===== config.mk =====
export PLATFORM = ihp-sg13g2
export DESIGN_NAME = fp_fma_seq
export DESIGN_NICKNAME = d
export VERILOG_FILES = /design/src/rtl/fp_pkg.sv /design/src/rtl/fp_fma_seq.sv
export SDC_FILE = /design/constraint.sdc
export NUM_CORES = 1
export LEC_CHECK = 0
export BUFFER_PORTS_ARGS = -buffer_cell sg13g2_buf_4
export CORE_ASPECT_RATIO = 0.8
export CORE_MARGIN = 20
export CORE_UTILIZATION = 40
export CTS_BUF_LIST = sg13g2_buf_4 sg13g2_buf_8
export DETAILED_ROUTE_END_ITERATION = 8
export PLACE_DENSITY_LB_ADDON = 0.08
export SLEW_MARGIN = 20
export SYNTH_ARGS = -nofsm -noshare
export SYNTH_HDL_FRONTEND = slang
export SYNTH_SLANG_ARGS = --single-unit

===== constraint.sdc =====
create_clock -name clk -period 1.1 [get_ports clk]
set_input_delay 0.055 -clock clk [delete_from_list [all_inputs] [get_ports clk]]
set_output_delay 0.055 -clock clk [all_outputs]
set_load 0.1 [all_outputs]

===== src/rtl/fp_pkg.sv =====
// rtl/fp_pkg.sv - shared FP encodings: FMA opcodes, rounding modes, fflags, fma_op
package fp_pkg;

   localparam logic [6:0] OPC_FMADD  = 7'b1000011;
   localparam logic [6:0] OPC_FMSUB  = 7'b1000111;
   localparam logic [6:0] OPC_FNMSUB = 7'b1001011;
   localparam logic [6:0] OPC_FNMADD = 7'b1001111;

   typedef enum logic [2:0] {
      RM_RNE = 3'b000,
      RM_RTZ = 3'b001,
      RM_RDN = 3'b010,
      RM_RUP = 3'b011,
      RM_RMM = 3'b100,
      RM_DYN = 3'b111
   } rm_e;

   localparam int FFLAG_NX = 0;
   localparam int FFLAG_UF = 1;
   localparam int FFLAG_OF = 2;
   localparam int FFLAG_DZ = 3;
   localparam int FFLAG_NV = 4;

   typedef enum logic [1:0] {
      FMA_OP_MADD  = 2'b00,
      FMA_OP_MSUB  = 2'b01,
      FMA_OP_NMSUB = 2'b10,
      FMA_OP_NMADD = 2'b11
   } fma_op_e;

   typedef struct packed {
      logic    valid;
      fma_op_e op;
   } fma_dec_t;

   function automatic fma_dec_t decode_fma_opcode(input logic [6:0] opc);
      fma_dec_t dec;
      dec.valid = 1'b1;
      dec.op    = FMA_OP_MADD;
      case (opc)
         OPC_FMADD:  dec.op = FMA_OP_MADD;
         OPC_FMSUB:  dec.op = FMA_OP_MSUB;
         OPC_FNMSUB: dec.op = FMA_OP_NMSUB;
         OPC_FNMADD: dec.op = FMA_OP_NMADD;
         default:    dec.valid = 1'b0;
      endcase
      return dec;
   endfunction

   // Only RNE..RMM are real static modes; 101/110 are reserved and DYN must already be resolved.
   function automatic logic rm_is_static(input logic [2:0] rm);
      return rm <= RM_RMM;
   endfunction

endpackage


===== src/rtl/fp_fma_seq.sv =====
// rtl/fp_fma_seq.sv - issue/writeback sequencer in front of the fused multiply-add unit
module fp_fma_seq
   import fp_pkg::*;
#(
   parameter int FLEN = 32
) (
   input  logic            clk,
   input  logic            reset_n,
   input  logic            flush,
   input  logic            req_valid,
   output logic            req_ready,
   input  logic [6:0]      req_opcode,
   input  logic [2:0]      req_rm,
   input  logic [4:0]      req_rd,
   input  logic [FLEN-1:0] req_rs1,
   input  logic [FLEN-1:0] req_rs2,
   input  logic [FLEN-1:0] req_rs3,
   input  logic [2:0]      frm,
   output logic            fma_start,
   output logic [1:0]      fma_op,
   output logic [2:0]      fma_rm,
   output logic [FLEN-1:0] fma_a,
   output logic [FLEN-1:0] fma_b,
   output logic [FLEN-1:0] fma_c,
   input  logic            fma_busy,
   input  logic            fma_done,
   input  logic [FLEN-1:0] fma_result,
   input  logic            fma_nv,
   input  logic            fma_of,
   input  logic            fma_uf,
   input  logic            fma_nx,
   output logic            wb_valid,
   input  logic            wb_ready,
   output logic [4:0]      wb_rd,
   output logic [FLEN-1:0] wb_data,
   output logic [4:0]      wb_fflags,
   output logic            illegal
);

   typedef enum logic [2:0] {
      ST_IDLE,
      ST_ISSUE,
      ST_WAIT,
      ST_DRAIN,
      ST_WB
   } state_e;

   state_e          state_q, state_d;
   logic [FLEN-1:0] fma_a_q, fma_a_d;
   logic [FLEN-1:0] fma_b_q, fma_b_d;
   logic [FLEN-1:0] fma_c_q, fma_c_d;
   fma_op_e         fma_op_q, fma_op_d;
   logic [2:0]      fma_rm_q, fma_rm_d;
   logic [4:0]      rd_q, rd_d;
   logic            legal_q, legal_d;
   logic [FLEN-1:0] wb_data_q, wb_data_d;
   logic [4:0]      wb_rd_q, wb_rd_d;
   logic [4:0]      wb_fflags_q, wb_fflags_d;

   logic            accept;
   logic [2:0]      rm_eff;
   fma_dec_t        dec;
   logic [4:0]      flags_now;

   // Gated by reset_n so every output reads 0 while reset is held.
   assign req_ready = reset_n && (state_q == ST_IDLE) && !flush;
   assign fma_start = (state_q == ST_ISSUE) && legal_q && !flush;
   assign illegal   = (state_q == ST_ISSUE) && !legal_q && !flush;
   assign wb_valid  = (state_q == ST_WB) && !flush;

   assign fma_a     = fma_a_q;
   assign fma_b     = fma_b_q;
   assign fma_c     = fma_c_q;
   assign fma_op    = fma_op_q;
   assign fma_rm    = fma_rm_q;
   assign wb_rd     = wb_rd_q;
   assign wb_data   = wb_data_q;
   assign wb_fflags = wb_fflags_q;

   always_comb begin
      state_d     = state_q;
      fma_a_d     = fma_a_q;
      fma_b_d     = fma_b_q;
      fma_c_d     = fma_c_q;
      fma_op_d    = fma_op_q;
      fma_rm_d    = fma_rm_q;
      rd_d        = rd_q;
      legal_d     = legal_q;
      wb_data_d   = wb_data_q;
      wb_rd_d     = wb_rd_q;
      wb_fflags_d = wb_fflags_q;

      accept = req_valid && req_ready;
      rm_eff = (req_rm == RM_DYN) ? frm : req_rm;
      dec    = decode_fma_opcode(req_opcode);

      flags_now           = '0;
      flags_now[FFLAG_NV] = fma_nv;
      flags_now[FFLAG_DZ] = 1'b0;
      flags_now[FFLAG_OF] = fma_of;
      flags_now[FFLAG_UF] = fma_uf;
      flags_now[FFLAG_NX] = fma_nx;

      case (state_q)
         ST_IDLE: begin
            if (accept) begin
               fma_a_d  = req_rs1;
               fma_b_d  = req_rs2;
               fma_c_d  = req_rs3;
               fma_op_d = dec.op;
               fma_rm_d = rm_eff;
               rd_d     = req_rd;
               legal_d  = dec.valid && rm_is_static(rm_eff);
               state_d  = ST_ISSUE;
            end
         end
         ST_ISSUE: begin
            if (flush || !legal_q) state_d = ST_IDLE;
            else                   state_d = ST_WAIT;
         end
         ST_WAIT: begin
            // The FMA cannot be aborted, so a flush must still wait for its done.
            if (flush && fma_done) begin
               state_d = ST_IDLE;
            end else if (flush) begin
               state_d = ST_DRAIN;
            end else if (fma_done) begin
               wb_data_d   = fma_result;
               wb_rd_d     = rd_q;
               wb_fflags_d = flags_now;
               state_d     = ST_WB;
            end
         end
         ST_DRAIN: begin
            if (fma_done) state_d = ST_IDLE;
         end
         ST_WB: begin
            if (flush || wb_ready) state_d = ST_IDLE;
         end
         default: state_d = ST_IDLE;
      endcase
   end

   always_ff @(posedge clk or negedge reset_n) begin
      if (!reset_n) begin
         state_q     <= ST_IDLE;
         fma_a_q     <= '0;
         fma_b_q     <= '0;
         fma_c_q     <= '0;
         fma_op_q    <= FMA_OP_MADD;
         fma_rm_q    <= '0;
         rd_q        <= '0;
         legal_q     <= 1'b0;
         wb_data_q   <= '0;
         wb_rd_q     <= '0;
         wb_fflags_q <= '0;
      end else begin
         state_q     <= state_d;
         fma_a_q     <= fma_a_d;
         fma_b_q     <= fma_b_d;
         fma_c_q     <= fma_c_d;
         fma_op_q    <= fma_op_d;
         fma_rm_q    <= fma_rm_d;
         rd_q        <= rd_d;
         legal_q     <= legal_d;
         wb_data_q   <= wb_data_d;
         wb_rd_q     <= wb_rd_d;
         wb_fflags_q <= wb_fflags_d;
      end
   end

   property p_busy_in_wait;
      @(posedge clk) disable iff (!reset_n)
         (state_q == ST_WAIT && !fma_done) |-> fma_busy;
   endproperty
   a_busy_in_wait: assert property (p_busy_in_wait);

endmodule


==> results.md, run 1 <==
* HPWL after DPL at 22440 µm
* CTS buffer count at 49
* GR Overflow Total at 0
* N_taps at 0
* # IOs at 304
* Antenna Nets Post-Route at 0
* Post-Syn Area at 0.01074 mm²
* Fill cells at 920
* Worst Setup Start Kind: flop
* IO buf count at 301
* Largest net degree at the start of global routing at 17
* Crit Path Class: reg2reg
* Synth warn at 1
* Max-fanout violation count at 1
* Starting Density at 0.4088
* Syn_area_per_cell at 30.00 µm²
* Crit end category: flop
* CP required at 1280 ps
* Root buffer cell: buf_8
* Worst Hold Class: in2reg
* Area delta synth->final at 80.74%
* Multi-input logic area at 0.003003 mm²
* Clk sink count at 151
* Period utilization at 0.9834
* F_max at 924.5 MHz
* DR iter-0 viols at 176
* Drt drc at 0
* Worst Hold Path Cells at 3
* Tot Pwr at 0.01890 W
* Core Area at 0.02627 mm²
* Post-Synthesis Cells at 358
* Max-cap violations at 0
* Sequential cell area at 0.007403 mm²
* Die Width at 223.2 µm
* Register bit total from synthesis at 151
* Die Ht at 186.6 µm
* Share of the synthesized area in the top cell type at 0.6888
* Via density at 5.228
* Finish-stage setup viols at 0
* Gr usage total at 0.09870
* Final clock skew at 6.942 ps
* Power Dens Cells at 973.7 mW/mm²
* Failing checks: max-fanout violations
* CTS tree: done
* Post-route minimum period at 1082 ps
* Wirelength, routed at 31120 µm
* Total number of vias at 4799
* Slew @ Worst Pin at 226.3 ps
* Synth area leaders: dfrbpq_1, mux2_1, buf_8
* Row count at 38
* Final hold violation count at 0
* Worst r2r path cells at 6
* Clk pin slew, worst setup/hold paths at 30 ps
* First-pass detailed-route iteration total at 4
* Final worst setup slack at 18.29 ps
* Vias in the first global route at 5585
* RSZ-0062 raised after global routing: yes
* Pleak at 690.7 nW
* Share of layout cells above drive strength 1 at 0.4401
* Utilization after layout at 0.7389
* Die Area at 0.04164 mm²
* # nets final at 1068
* TNS Setup at 0 ps
* Dpl ws at -8.335 ps
* Initial antenna violation count at 0
* Status: complete, but fails checks
* Post-synthesis sequential area ratio at 0.6888
* Syn_nets at 515
* Worst VDD drop at 48860 µV
* Crit path arrival time at 1270 ps
* Diode count at 0
* H-tree depth at 5
* Post-synth top area cell: dfrbpq_1
* Maximum root-to-sink buffer count at 3
* Wire per inst at 33.90 µm
* Max_slew headroom at 0.9097
* Yosys cell types at 24
* Clock Latency Late Sink at 310 ps
* Final max-slew violation count at 0
* GPL Wtd Cong at 0.6061
* First-pass GRT wire length at 45000 µm
* CP Max Fanout at 7
-- worst max-delay path, cell delays in order (launching register included) --
cell and delay, ps:
dfrbpq_2 200, nor4_2 160, nand3_1 140, buf_4 130, buf_4 90, buf_1 100
mux2_1 150
-- flip-flops by register name, indices dropped and copies added (netlist names), 4 cells and up --
register and count:
wb_data 32, fma_c 32, rd_q 5, fma_b 32, fma_a 32, wb_rd 5
wb_fflags 4
-- final cells by class --
class / count / share of cell area
inverters: 4 / 0.001122
tie cells: 1 / 0.0003739
repair buffers: 520 / 0.4004
clock inverters: 9 / 0.002524
clock buffers: 49 / 0.05954
flip-flops and latches: 151 / 0.3814
multi-input cells: 184 / 0.1547
-- repair_timing --
| item | 4_1_cts | 5_1_grt |
|---|---|---|
| setup buffers | 0 | 3 |
| pin swaps | 2 | 3 |
| gates resized for setup | 1 | 14 |
| setup endpoints to repair | 8 | 118 |
| hold buffers | 144 | 0 |
| hold endpoints to repair | 143 | 0 |
-- worst paths after layout --
| path | start | slack (ps) | to |
|---|---|---|---|
| worst max-delay path | state_q[1] | 20 | fma_b[23] |
| min in group asynchronous | reset_n | 60 | fma_a[22] |
| max in group asynchronous | reset_n | 710 | wb_fflags[2] |
| worst min-delay path | frm[0] | 20 | fma_rm[0] |
| worst max register to register | state_q[1] | 20 | fma_b[23] |
| worst min register to register | fma_op[1] | 290 | fma_op[1] |
-- cells in the mapped netlist (all sizes together) --
library cell	n
inv	4
a21oi	2
or2	2
nand2b	3
dfrbpq	151
and2	3
o21ai	11
tielo	1
nand3b	2
nor3	3
nand3	1
a21o	1
nor2	1
nand4	1
mux2	142
buf	18
nor4	2
nand2	10
-- cell usage in the layout, fill, tap and decap left out, drive strengths merged --
| cell | n |
|---|---|
| nor4 | 2 |
| nand3 | 1 |
| nand2b | 3 |
| mux2 | 142 |
| dlygate4sd3 | 144 |
| nand2 | 10 |
| dfrbpq | 151 |
| inv | 13 |
| nor2 | 1 |
| tielo | 1 |
| a21oi | 2 |
| or2 | 2 |
| a21o | 1 |
| nand3b | 2 |
| and2 | 3 |
| nand4 | 1 |
| buf | 425 |
| nor3 | 3 |
| o21ai | 11 |
-- where the power goes --
group / total (W) / switching, W / internal, W
sequential: 0.00875 / 0.000322 / 0.00843
clock: 0.00502 / 0.00174 / 0.00328
combinational: 0.00513 / 0.00334 / 0.00179
-- stage by stage --
stage	std cells	instance area (µm²)	hold slack [ps]
after floorplan	358	10760	152.0
after detailed placement	713	15720	242.2
after global routing	918	19410	11.77
final	918	19410	19.87
after CTS	915	19290	7.024
after global placement	713	15720	236.4
-- routing by layer --
metal / global-route usage / routed length (µm) / up-vias
Metal3: 0.1478 / 12850 / 28
Metal2: 0.2586 / 18080 / 2259
Metal5: 0 / 0 / -
Metal4: 0.0007517 / 191 / 0
Metal1: - / - / 2512
-- kinds of logic after synthesis --
family	after synthesis	synth area share
compound gates	14	0.01216
buf+inv	22	0.03328
flops	151	0.6888
mux	142	0.2402
other cells	1	0.0006758
simple gates	28	0.02484
(Power assumes the default switching activity.)
==> run 2, diff against run 1 <==
Settings changed: RECOVER_POWER set to 25, SLEW_MARGIN 20 to unset.
==> run 2 against run 1 <==
Against the previous run:
- the flow still finishes with violations (max-fanout violations)
- clock power about the same
- register-to-register slack is essentially flat
- hold slack worse by 1.3 ps
- sequential power is essentially flat
- final area fell by 0.42%
- routed wire length barely moved
- clock skew hardly changed
- fmax grew 0.16%
- clock-buffer cell count did not move
- utilization decreased by 0.31 points
==> results.md, run 2 (synthesized netlist as in run 1, its figures left out) <==
* Status: complete, but fails checks
* Failing checks: max-fanout violations
* Initial antenna violation count at 0
* First-pass GRT wire length at 45000 µm
* DR iter-0 viols at 189
* IO buf count at 301
* GR Overflow Total at 0
* First-pass detailed-route iteration total at 4
* Fill cells at 932
* Max-fanout violation count at 1
* Vias in the first global route at 5585
* Final instance area at 0.01933 mm²
* Root buffer cell: buf_8
* Gr usage total at 0.09870
* Tot Pwr at 0.01889 W
* Post-route minimum period at 1080 ps
* GPL Wtd Cong at 0.6061
* Pleak at 691.8 nW
* Power Dens Cells at 977.1 mW/mm²
* RSZ-0062 raised after global routing: yes
* Starting Density at 0.4088
* Dpl cell area at 0.01572 mm²
* Final clock skew at 6.771 ps
* F_max at 926.0 MHz
* Slew @ Worst Pin at 246.1 ps
* Clk pin slew, worst setup/hold paths at 30 ps
* N_taps at 0
* Uppermost layer routed: Metal4
* Metal4 wire len at 188 µm
* Row count at 38
* Multi-input logic area at 0.003003 mm²
* Crit Path Class: reg2reg
* CTS buffer count at 49
* Max-cap violations at 0
* Maximum root-to-sink buffer count at 3
* Core Area at 0.02627 mm²
* Wirelength, routed at 31120 µm
* Worst VDD drop at 48860 µV
* Die Width at 223.2 µm
* Most frequent cells in the layout: buf_4, dfrbpq_1, dlygate4sd3_1
* # nets final at 1068
* Worst Hold Path Cells at 3
* Finish-stage setup viols at 0
* Final hold violation count at 0
* CP Max Fanout at 7
* Worst Setup Start Kind: flop
* Diode count at 0
* H-tree depth at 5
* Final max-slew violation count at 0
* Share of layout cells above drive strength 1 at 0.4292
* Die Area at 0.04164 mm²
* Max_slew headroom at 0.9018
* Area delta synth->final at 79.98%
* WL Metal3 at 12860 µm
* Sequential cell area at 0.007403 mm²
* CP required at 1280 ps
* HPWL after DPL at 22440 µm
* # IOs at 304
* Period utilization at 0.9818
* Antenna Nets Post-Route at 0
* Wire per inst at 33.89 µm
* Crit end category: flop
* Drt drc at 0
* Via density at 5.233
* Clock Latency Late Sink at 310 ps
* Die Ht at 186.6 µm
* Commonest non-fill, non-tap cell in the layout: buf_4
* Worst Hold Class: in2reg
* Total number of vias at 4804
* CTS tree: done
* TNS Setup at 0 ps
* Largest net degree at the start of global routing at 17
* Wire length on Metal2 at 18060 µm
* Crit path arrival time at 1260 ps
* Worst r2r path cells at 6
* Clk sink count at 151
[run 2: worst max-delay path, stage by stage, from the launching register on]
cell	delay [ps]
dfrbpq_2	200
nor4_2	160
nand3_1	140
buf_4	130
buf_4	90
buf_1	100
mux2_1	150
[run 2: metrics by stage]
| step | hold WS (ps) | setup WS [ps] | utilization | std cells |
|---|---|---|---|---|
| floorplan | 152.0 | -95.18 | - | 358 |
| global placement | 236.4 | 32.52 | 0.5984 | 713 |
| detailed placement | 242.2 | -8.335 | 0.5984 | 713 |
| CTS | 7.024 | -6.049 | 0.7341 | 915 |
| global route | 11.77 | -67.99 | 0.7358 | 918 |
| finish | 18.54 | 20.03 | 0.7358 | 918 |
[run 2: metal layers]
layer   track usage  vias to the layer above
Metal5            0                        -
Metal4    0.0007517                        0
Metal3       0.1478                       26
Metal2       0.2586                     2267
Metal1            -                     2511
[run 2: repair_timing]
action,CTS,global route
setup endpoints to repair,8,118
resized for setup,1,14
hold buffers,144,0
endpoints found under the hold margin,143,0
pin swaps,2,3
setup buffers,0,3
[run 2: path summary, 6_finish.rpt]
check | from | endpoint | slack [ps]
setup / recovery | state_q[1] | fma_b[23] | 20
hold / removal | frm[0] | fma_rm[0] | 20
setup reg to reg | state_q[1] | fma_b[23] | 20
hold reg to reg | fma_op[1] | fma_op[1] | 290
max in group asynchronous | reset_n | fma_c[16] | 410
min in group asynchronous | reset_n | fma_a[22] | 50
[run 2: layout make-up]
| type | instances | share of cell area |
|---|---|---|
| Timing Repair Buffer | 520 | 0.3978 |
| Sequential cell | 151 | 0.3830 |
| Multi-Input combinational cell | 184 | 0.1554 |
| Clock buffer | 49 | 0.05980 |
| Clock inverter | 9 | 0.002534 |
| Inverter | 4 | 0.001126 |
| Tie cell | 1 | 0.0003755 |
[run 2: where the power goes]
part | internal (W) | switching [W]
Combinational | 0.00177 | 0.00334
Sequential | 0.00843 | 0.000322
Clock | 0.00328 | 0.00174
